==> src/rtl/give_sel_pipe.sv <==
// Registered A/B/max/min operand selector with valid/ready handshake and a
// saturating count of A-sourced results. Define GIVE_SEL_SIGNED_EN for signed max/min.
module give_sel_pipe #(
  parameter int WIDTH = 2,
  parameter int CNT_W = 8
) (
  input  logic             clk,
  input  logic             rst_n,
  input  logic [WIDTH-1:0] a,
  input  logic [WIDTH-1:0] b,
  input  logic [1:0]       mode,
  input  logic             in_valid,
  output logic             in_ready,
  output logic [WIDTH-1:0] out_data,
  output logic             out_from_a,
  output logic             out_valid,
  input  logic             out_ready,
  input  logic             cnt_clr,
  output logic [CNT_W-1:0] a_sel_count
);

  logic [WIDTH-1:0] out_data_q, out_data_d;
  logic             out_from_a_q, out_from_a_d;
  logic             out_valid_q, out_valid_d;
  logic [CNT_W-1:0] a_sel_count_q, a_sel_count_d;

  logic             a_ge_b_s, a_le_b_s;
  logic [WIDTH-1:0] result_s;
  logic             from_a_s;
  logic             accept_s;

  assign in_ready = !out_valid_q || out_ready;
  assign accept_s = in_valid && in_ready;

  // Operand comparison, signed or unsigned by build
  always_comb begin
`ifdef GIVE_SEL_SIGNED_EN
    a_ge_b_s = $signed(a) >= $signed(b);
    a_le_b_s = $signed(a) <= $signed(b);
`else
    a_ge_b_s = a >= b;
    a_le_b_s = a <= b;
`endif
  end

  // Result selection; ties go to A
  always_comb begin
    result_s = a;
    from_a_s = 1'b1;
    case (mode)
      2'b00: begin
        result_s = a;
        from_a_s = 1'b1;
      end
      2'b01: begin
        result_s = b;
        from_a_s = 1'b0;
      end
      2'b10: begin
        if (a_ge_b_s) begin
          result_s = a;
          from_a_s = 1'b1;
        end else begin
          result_s = b;
          from_a_s = 1'b0;
        end
      end
      2'b11: begin
        if (a_le_b_s) begin
          result_s = a;
          from_a_s = 1'b1;
        end else begin
          result_s = b;
          from_a_s = 1'b0;
        end
      end
      default: begin
        result_s = a;
        from_a_s = 1'b1;
      end
    endcase
  end

  // Output register next state: load on accept, empty on drain
  always_comb begin
    out_data_d   = out_data_q;
    out_from_a_d = out_from_a_q;
    out_valid_d  = out_valid_q;
    if (accept_s) begin
      out_data_d   = result_s;
      out_from_a_d = from_a_s;
      out_valid_d  = 1'b1;
    end else if (out_valid_q && out_ready) begin
      out_valid_d  = 1'b0;
    end else begin
      out_valid_d  = out_valid_q;
    end
  end

  // Saturating A-select counter; clear beats increment
  always_comb begin
    a_sel_count_d = a_sel_count_q;
    if (cnt_clr) begin
      a_sel_count_d = {CNT_W{1'b0}};
    end else if (accept_s && from_a_s && (a_sel_count_q != {CNT_W{1'b1}})) begin
      a_sel_count_d = a_sel_count_q + CNT_W'(1);
    end else begin
      a_sel_count_d = a_sel_count_q;
    end
  end

  // State registers
  always_ff @(posedge clk or negedge rst_n) begin
    if (!rst_n) begin
      out_data_q    <= {WIDTH{1'b0}};
      out_from_a_q  <= 1'b0;
      out_valid_q   <= 1'b0;
      a_sel_count_q <= {CNT_W{1'b0}};
    end else begin
      out_data_q    <= out_data_d;
      out_from_a_q  <= out_from_a_d;
      out_valid_q   <= out_valid_d;
      a_sel_count_q <= a_sel_count_d;
    end
  end

  assign out_data    = out_data_q;
  assign out_from_a  = out_from_a_q;
  assign out_valid   = out_valid_q;
  assign a_sel_count = a_sel_count_q;

endmodule

==> config.mk <==
export PLATFORM = asap7
export DESIGN_NAME = give_sel_pipe
export DESIGN_NICKNAME = d
export VERILOG_FILES = /design/src/rtl/give_sel_pipe.sv
export SDC_FILE = /design/constraint.sdc
export NUM_CORES = 1
export LEC_CHECK = 0
export ABC_CLOCK_PERIOD_IN_PS = 260
export BUFFER_PORTS_ARGS = -buffer_cell BUFx2_ASAP7_75t_R
export CORE_UTILIZATION = 52
export CORNER = TC
export CTS_CLUSTER_DIAMETER = 25
export DETAILED_ROUTE_END_ITERATION = 8
export GPL_TIMING_DRIVEN = 1
export PLACE_DENSITY_LB_ADDON = 0.08
export SYNTH_ARGS = -nofsm -noshare
export SYNTH_HDL_FRONTEND = slang
export SYNTH_SLANG_ARGS = --single-unit
==> constraint.sdc <==
# times in ps, capacitances in fF
create_clock -name clk -period 260 [get_ports clk]
set_input_delay 65 -clock clk [delete_from_list [all_inputs] [get_ports clk]]
set_output_delay 65 -clock clk [all_outputs]
set_load 1 [all_outputs]
## After elaboration in Yosys (flattened, before gate mapping)

Index checks and enable logic that the tools add are counted.

- $add $sub $neg: 1
- $lt $le $gt $ge: 2
- Eq/ne operators: 4
- Multiplexer cells: 10
- Reductions and logical operators: 9

Operators by type and width:

| kind | count |
|---|---|
| 8-bit 2-to-1 mux | 2 |
| 8-bit by 1-bit adder with 8-bit output (second input constant) | 1 |
| 8-bit != test (second input constant) | 1 |
| 2-bit case mux with 4 select lines | 1 |
| 2-bit == test (second input constant) | 2 |
| 1-bit logical AND | 4 |
| 1-bit 2-to-1 mux | 4 |
| 2-bit 2-to-1 mux | 2 |
| 1-bit case mux with 4 select lines | 1 |
| 2-bit nonzero test | 2 |
| 2-bit by 1-bit == test with 1-bit output (second input constant) | 1 |
| 2-bit >= comparator | 1 |
| 2-bit <= comparator | 1 |
| 2-bit zero test | 1 |
| 1-bit zero test | 1 |
| 1-bit logical OR | 1 |

- Register bits after elaboration: 12
- Input bits: 11

## Logic depth before layout (Yosys ltp)

Gate-level depths: netlist (run 1).

- Depth after elaboration: 7
- Depth in mapped cells: 7
- Mapped depth without buffers: 6

## Least setup slack after synthesis (run 1)

Ideal clock, no wire load.

- Path kind: input port to flip-flop
- Start: input port out_ready
- End: register a_sel_count_q[2], in the netlist a_sel_count[2]
- Setup time: 20.0 ps
- Arrival time: 231.4 ps
- Required time: 240.0 ps
- Setup slack: 8.6 ps
- Stages: 7
- Buffers on the path: 1
- Cells stage by stage: OR2x2 BUFx6f AND2x4 OA21x2 AND4x2 AO21x1 AND3x2

- Longest elaborated chain between the ends: 5

Ends and longest elaborated chain:

| element | line | text |
|---|---|---|
| start: declaration | 17 | `input logic out_ready,` |
| 1-bit logical OR | 32 | `assign in_ready = !out_valid_q \|\| out_ready;` |
| via in_ready | 13 | `output logic in_ready,` |
| 1-bit logical AND | 33 | `assign accept_s = in_valid && in_ready;` |
| 1-bit logical AND (2 in a row) | 105 | `end else if (accept_s && from_a_s && (a_sel_count_q != {CNT_W{1'b1}})) begin` |
| 2-bit nonzero test (no source line) | - |  |
| end signal: assignment | 118 | `a_sel_count_q <= {CNT_W{1'b0}};` |
| end signal: assignment | 123 | `a_sel_count_q <= a_sel_count_d;` |
| end: declaration | 25 | `logic [CNT_W-1:0] a_sel_count_q, a_sel_count_d;` |

The timed path passes the listed nets, and every way through them passes these cells.
A chain may end at the register's enable or synchronous reset.

## Final worst setup path (run 1)

- Start: register a_sel_count_q[0], in the netlist a_sel_count[0]
- End: register a_sel_count_q[5], in the netlist a_sel_count[5]

- Longest elaborated chain between the ends: 3
- Elaborated cells on any way between the ends: 6

Ends and longest elaborated chain:

| element | line |
|---|---|
| 8-bit by 1-bit adder with 8-bit output or 8-bit != test (tied branches) | 106, 105 |
| 8-bit 2-to-1 mux or 1-bit logical AND (tied branches) | 105 |
| 8-bit 2-to-1 mux or 2-bit nonzero test (tied branches) | - |

Several ways; a longest one is shown, not always the timed one. The select of a mux whose other input is x is not followed.

==> results of run 1 <==
==> sequential cells by signal, indices dropped and copies added, names as in the netlist <==
signal,count
out_data,2
out_from_a,1
a_sel_count,8
out_valid,1
==> stage by stage <==
stage               area [um2]  TNS [ps]
floorplan                 12.3         0
global placement          15.4     -16.5
detailed placement        15.4     -26.7
CTS                       15.9         0
global route              15.9         0
finish                    15.9         0
==> cell usage after synthesis (all sizes together) <==
cell type	number	area, um2
AO21	10	0.889
BUF	1	0.146
MAJ	1	0.131
INV	21	0.977
OR3	2	0.175
AND4	4	0.423
NOR2	2	0.175
AOI211	2	0.350
XNOR2	1	0.175
DFFASRHQN	12	4.55
AND2	5	0.496
OR2	1	0.0875
NAND2	7	0.612
AO221	1	0.146
TIEHI	1	0.0437
OA211	1	0.117
AND3	12	1.06
OR4	3	0.321
OR5	1	0.117
OA21	8	0.816
==> what timing repair did <==
item	CTS	global route
setup endpoints to repair	1	0
setup buffers	1	0
endpoints found under the hold margin	0	0
==> worst max-delay path: cells and delay by family, from the launching register on <==
family,cells,cell delay [ps]
compound gates,1,17
simple gates,4,133
flops,1,67
buf+inv,1,18
==> worst min-delay path by stage <==
stage / endpoint / cells past startpoint / slack [ps] / startpoint
2_1_floorplan: a_sel_count[0]$_DFFE_PN0P_ / 0 / 44 / rst_n
3_3_place_gp: a_sel_count[6]$_DFFE_PN0P_ / 1 / 67 / a_sel_count[6]$_DFFE_PN0P_
3_5_place_dp: a_sel_count[6]$_DFFE_PN0P_ / 1 / 67 / a_sel_count[6]$_DFFE_PN0P_
4_1_cts: a_sel_count[7]$_DFFE_PN0P_ / 1 / 21 / rst_n
5_1_grt: a_sel_count[0]$_DFFE_PN0P_ / 1 / 21 / rst_n
6_report: a_sel_count[7]$_DFFE_PN0P_ / 1 / 20 / rst_n
==> layout make-up <==
cell class	instances	area, um2
flip-flops and latches	12	4.55
multi-input cells	61	6.09
fillers	133	5.66
well taps	34	0.991
tie cells	12	0.525
clock buffers	4	0.394
inverters	21	0.977
repair buffers	31	2.38
==> layout by cell type (no fill, tap or decap) <==
cell type	n
AND3x1	11
OR3x1	2
AND3x2	1
NOR2x1	2
OR4x2	1
AND4x1	3
INVx1	17
OR2x2	1
XNOR2x1	1
OA21x2	8
MAJx2	1
DFFASRHQNx1	12
AND4x2	1
AO21x1	9
TIEHIx1	12
AND2x4	1
BUFx8	1
AO221x1	1
AO21x2	1
AND2x2	4
OR4x1	2
BUFx2	26
BUFx3	8
INVx2	4
AOI211x1	2
NAND2x1	7
OA211x2	1
OR5x1	1
==> kinds of logic after synthesis <==
logic type	after synthesis	share of synthesized area, %
and+or+nand+nor	37	29.4
DFF	12	38.5
buffers and inverters	22	9.51
adders and majority gates	1	1.11
AOI/OAI and AO/OA	22	19.6
xor gates and xnor gates	1	1.48
other	1	0.370
==> power by group through the flow <==
stage | sequential [mW] | combinational (mW) | clock [mW]
6_report | 0.0408 | 0.0331 | 0.0429
5_1_grt | 0.0408 | 0.0350 | 0.0449
4_1_cts | 0.0407 | 0.0332 | 0.0432
3_5_place_dp | 0.0419 | 0.0329 | 0
3_3_place_gp | 0.0419 | 0.0327 | 0
2_1_floorplan | 0.0417 | 0.0205 | 0
==> per-layer routing <==
layer / global-route usage [%] / share of wire [%]
M2: 13.9 / 38
M3: 12.5 / 46
M4: 2.50 / 9.6
M5: 3.05 / 5.5
M6: 0 / 0
M7: 0 / 0
==> impl_metrics.env, run 1 <==
export IMPL_status="finished, final reports clean"
export IMPL_reg2reg_slack_ps=10
export IMPL_final_antenna_net_count=0
export IMPL_syn_area_um2=11.8
export IMPL_worst_r2r_startpoint="a_sel_count[0]$_DFFE_PN0P_"
export IMPL_holdBufCountCts=0
export IMPL_wl_per_cell_um=1.25
export IMPL_initialDrtViolationCount=12
export IMPL_reg2reg_depth=6
export IMPL_clk_path_buf_depth=2
export IMPL_crit_path_top_delay_cell="DFFASRHQNx1"
export IMPL_row_count=17
export IMPL_hold_class="in -> async"
export IMPL_io_pins=24
export IMPL_p_sw_share_pct=31.1
export IMPL_worst_path_largest_cell_delay_ps=67
export IMPL_grt_pass1_wl_um=378
export IMPL_worst_setup_path_end_kind="register"
export IMPL_p_clk_share_pct=36.8
export IMPL_skew_ps=2.93
export IMPL_seq_power_share_pct=34.9
export IMPL_rsz0062_at_grt="no"
export IMPL_drt_pass1_iterations=2
export IMPL_vias=980
export IMPL_place_congestion=0.488
export IMPL_wirelength_um=219
export IMPL_die_area_um2=45.8
export IMPL_critPathLaunchType="register"
export IMPL_post_place_ws_ps=-7.25
export IMPL_ys_seq_area_share_pct=38.5
export IMPL_r2r_end="a_sel_count[5]$_DFFE_PN0P_"
export IMPL_netlist_instances=96
export IMPL_grt_pass1_vias=969
export IMPL_p_total_mw=0.117
export IMPL_crit_path_frequent_cell="AND3x1"
export IMPL_pwr_share_comb_pct=28.3
export IMPL_min_period_over_period_pct=96.1
export IMPL_powerDensity_nw_per_um2=7340
export IMPL_worst_pin_slew_ps=56.9
export IMPL_dp_cells=170
export IMPL_insertion_delay_ps=41
export IMPL_grt_use_total_pct=6.50
export IMPL_vias_per_cell=5.60
export IMPL_wl_m4_um=21
export IMPL_cp_startpoint="a_sel_count[0]$_DFFE_PN0P_"
export IMPL_p_int_mw=0.0804
export IMPL_finalCoreUtilization_pct=73.8
export IMPL_ir_drop_v=0.00335
export IMPL_overflow=0
export IMPL_crit_end="a_sel_count[5]$_DFFE_PN0P_"
export IMPL_postSynthAreaPerCell_um2=0.123
export IMPL_maxCapViolCount=0
export IMPL_ys_seq_elements=12
export IMPL_htreeDepth=1
export IMPL_root_buffer="BUFx2"
export IMPL_initial_core_util_pct=54.8
export IMPL_ys_warn_count=1
export IMPL_cts_repair_resized=0
export IMPL_finalCriticalPeriod_ps=250
export IMPL_final_max_slew_viol_count=0
export IMPL_hpwl_um=183
export IMPL_grt_start_max_net_pins=13
export IMPL_setup_viol=0
export IMPL_cts_tree="done"
export IMPL_fin_ws_ps=10.1
export IMPL_portBuffers=23
export IMPL_arrival_ps=277
export IMPL_antenna_cells=0
export IMPL_die_width_um=6.77
export IMPL_cts_buffers_inserted=3
export IMPL_clock_sinks=12
export IMPL_core_area_um2=21.6
export IMPL_drcViolationCount=0
export IMPL_slew_headroom_pct=82.2
export IMPL_clk_pin_slew_worst_paths_ps=24
export IMPL_cellLeakagePower_nw=11.9
export IMPL_max_freq_mhz=4000
export IMPL_switching_power_mw=0.0364
export IMPL_m2_length_um=84
export IMPL_nNetsFinal=153
export IMPL_cp_cell_sequence="INVx2, AND3x1, AND3x1, AND3x1, AND4x1, AO21x2"
export IMPL_wl_m3_um=100
export IMPL_hold_slack_ps=20.3
export IMPL_synth_cell_types=26
export IMPL_crit_type="reg -> reg"
export IMPL_cp_max_fo=4
export IMPL_die_h_um=6.77
export IMPL_hold_violations=0
export IMPL_final_cells=175
export IMPL_syn_to_final_growth_pct=34.7
export IMPL_layout_drive_gt1_share_pct=41.8
export IMPL_required_ps=287
Note: power is estimated with default switching activity, not from simulation.
==> inputs of run 2 (changes only) <==
--- a/config.mk
+++ b/config.mk
@@ -7,8 +7,9 @@
 export LEC_CHECK = 0
 export ABC_CLOCK_PERIOD_IN_PS = 260
 export BUFFER_PORTS_ARGS = -buffer_cell BUFx2_ASAP7_75t_R
-export CORE_UTILIZATION = 52
+export CORE_UTILIZATION = 54
 export CORNER = TC
+export CTS_BUF_LIST = BUFx4_ASAP7_75t_R
 export CTS_CLUSTER_DIAMETER = 25
 export DETAILED_ROUTE_END_ITERATION = 8
 export GPL_TIMING_DRIVEN = 1
==> impl_metrics.env, run 2 (synthesis results as in run 1) <==
export IMPL_status="finished, final reports clean"
export IMPL_layout_common_cells="BUFx2 (23), INVx1 (17), DFFASRHQNx1 (12), TIEHIx1 (12), AND3x1 (11)"
export IMPL_antenna_cells=0
export IMPL_syn_to_final_growth_pct=35.9
export IMPL_skew_ps=2.49
export IMPL_final_common_cell="BUFx2"
export IMPL_row_count=17
export IMPL_final_antenna_net_count=0
export IMPL_cts_buffers_inserted=3
export IMPL_vias_per_cell=5.56
export IMPL_grt_use_total_pct=6.60
export IMPL_final_max_slew_viol_count=0
export IMPL_htreeDepth=1
export IMPL_initial_core_util_pct=55.4
export IMPL_crit_end="a_sel_count[5]$_DFFE_PN0P_"
export IMPL_slew_headroom_pct=83.6
export IMPL_drt_pass1_iterations=2
export IMPL_cts_repair_resized=0
export IMPL_drcViolationCount=0
export IMPL_seq_power_share_pct=35.6
export IMPL_clk_pin_slew_worst_paths_ps=18
export IMPL_arrival_ps=283
export IMPL_critPathLaunchType="register"
export IMPL_wirelength_um=223
export IMPL_core_area_um2=21.3
export IMPL_crit_path_frequent_cell="AND3x1"
export IMPL_cts_tree="done"
export IMPL_cpLargestDelayFamily="simple AND/OR/NAND/NOR gates"
export IMPL_place_congestion=0.493
export IMPL_cellLeakagePower_nw=12.1
export IMPL_rsz0062_at_grt="no"
export IMPL_required_ps=291
export IMPL_grt_pass1_wl_um=374
export IMPL_vias=984
export IMPL_pwr_share_comb_pct=29.6
export IMPL_final_cells=177
export IMPL_p_clk_share_pct=34.7
export IMPL_worst_r2r_startpoint="a_sel_count[1]$_DFFE_PN0P_"
export IMPL_setup_viol=0
export IMPL_worst_path_largest_cell_delay_ps=67
export IMPL_nNetsFinal=155
export IMPL_crit_type="reg -> reg"
export IMPL_crit_path_top_delay_cell="DFFASRHQNx1"
export IMPL_finalCoreUtilization_pct=75.3
export IMPL_root_buffer="BUFx4"
export IMPL_largest_reg_flops=8
export IMPL_min_period_over_period_pct=96.8
export IMPL_wl_per_cell_um=1.26
export IMPL_worst_path_stages=6
export IMPL_switching_power_mw=0.0367
export IMPL_powerDensity_nw_per_um2=7170
export IMPL_cp_max_fo=3
export IMPL_clk_path_buf_depth=2
export IMPL_die_width_um=6.68
export IMPL_insertion_delay_ps=49
export IMPL_reg2reg_slack_ps=8
export IMPL_grt_start_max_net_pins=13
export IMPL_dp_cells=172
export IMPL_die_h_um=6.68
export IMPL_reg2reg_depth=6
export IMPL_worst_pin_slew_ps=52.4
export IMPL_hold_violations=0
export IMPL_worstPathBufferInverterCount=1
export IMPL_cp_startpoint="a_sel_count[1]$_DFFE_PN0P_"
export IMPL_worst_setup_path_end_kind="register"
export IMPL_die_area_um2=44.6
export IMPL_finalCriticalPeriod_ps=252
export IMPL_postCtsSetupRepairBufs=1
export IMPL_hold_class="in -> async"
export IMPL_clock_sinks=12
export IMPL_grt_pass1_vias=954
export IMPL_cp_cell_sequence="INVx2, AND3x1, AND3x1, AND3x1, AND4x1, AO21x2"
export IMPL_layout_drive_gt1_share_pct=42.7
export IMPL_p_sw_share_pct=31.8
export IMPL_ir_drop_v=0.00352
export IMPL_max_freq_mhz=3970
export IMPL_hpwl_um=189
export IMPL_maxCapViolCount=0
export IMPL_holdBufCountCts=0
export IMPL_overflow=0
export IMPL_io_pins=24
export IMPL_p_int_mw=0.0785
export IMPL_initialDrtViolationCount=23
export IMPL_r2r_end="a_sel_count[5]$_DFFE_PN0P_"
export IMPL_portBuffers=23
## run 2: per-layer routing
| layer | GRT usage (%) | up-vias | routed length, um |
|---|---|---|---|
| M1 | - | 403 | - |
| M2 | 14.5 | 524 | 85 |
| M3 | 12.7 | 44 | 102 |
| M4 | 2.43 | 13 | 22 |
| M5 | 2.79 | 0 | 12 |
| M6 | 0 | 0 | 0 |
| M7 | 0 | - | 0 |
## run 2: final cells by class
cell class,instances,area [um2]
multi-input combinational,61,6.09
timing repair buffer,33,2.55
tap,34,0.991
sequential,12,4.55
clock inverter,1,0.0583
clock buffer,3,0.306
tie,12,0.525
fill,127,5.26
inverter,21,0.977
## run 2: stage by stage
stage / TNS [ps] / hold WS, ps / worst slack [ps] / area [um2] / power, mW
final: 0 / 14.8 / 8.29 / 16.1 / 0.115
after global routing: 0 / 14.8 / 3.56 / 16.1 / 0.119
after CTS: 0 / 15.3 / 8.32 / 16.1 / 0.116
after detailed placement: -13.8 / 69.2 / -5.25 / 15.6 / 0.0759
after global placement: -4.83 / 66.5 / -2.77 / 15.6 / 0.0756
after floorplan: 0 / 43.8 / 8.61 / 12.3 / 0.0623
## run 2: worst min-delay path by stage
stage | to
floorplan | a_sel_count[0]$_DFFE_PN0P_
global placement | a_sel_count[6]$_DFFE_PN0P_
detailed placement | a_sel_count[6]$_DFFE_PN0P_
CTS | a_sel_count[7]$_DFFE_PN0P_
global route | a_sel_count[7]$_DFFE_PN0P_
finish | a_sel_count[7]$_DFFE_PN0P_
## run 2: power by group through the flow
| stage | clock (mW) | combinational [mW] | sequential (mW) |
|---|---|---|---|
| 2_1_floorplan | 0 | 0.0205 | 0.0417 |
| 3_3_place_gp | 0 | 0.0337 | 0.0419 |
| 3_5_place_dp | 0 | 0.0339 | 0.0420 |
| 4_1_cts | 0.0404 | 0.0343 | 0.0410 |
| 5_1_grt | 0.0419 | 0.0360 | 0.0411 |
| 6_report | 0.0400 | 0.0341 | 0.0410 |
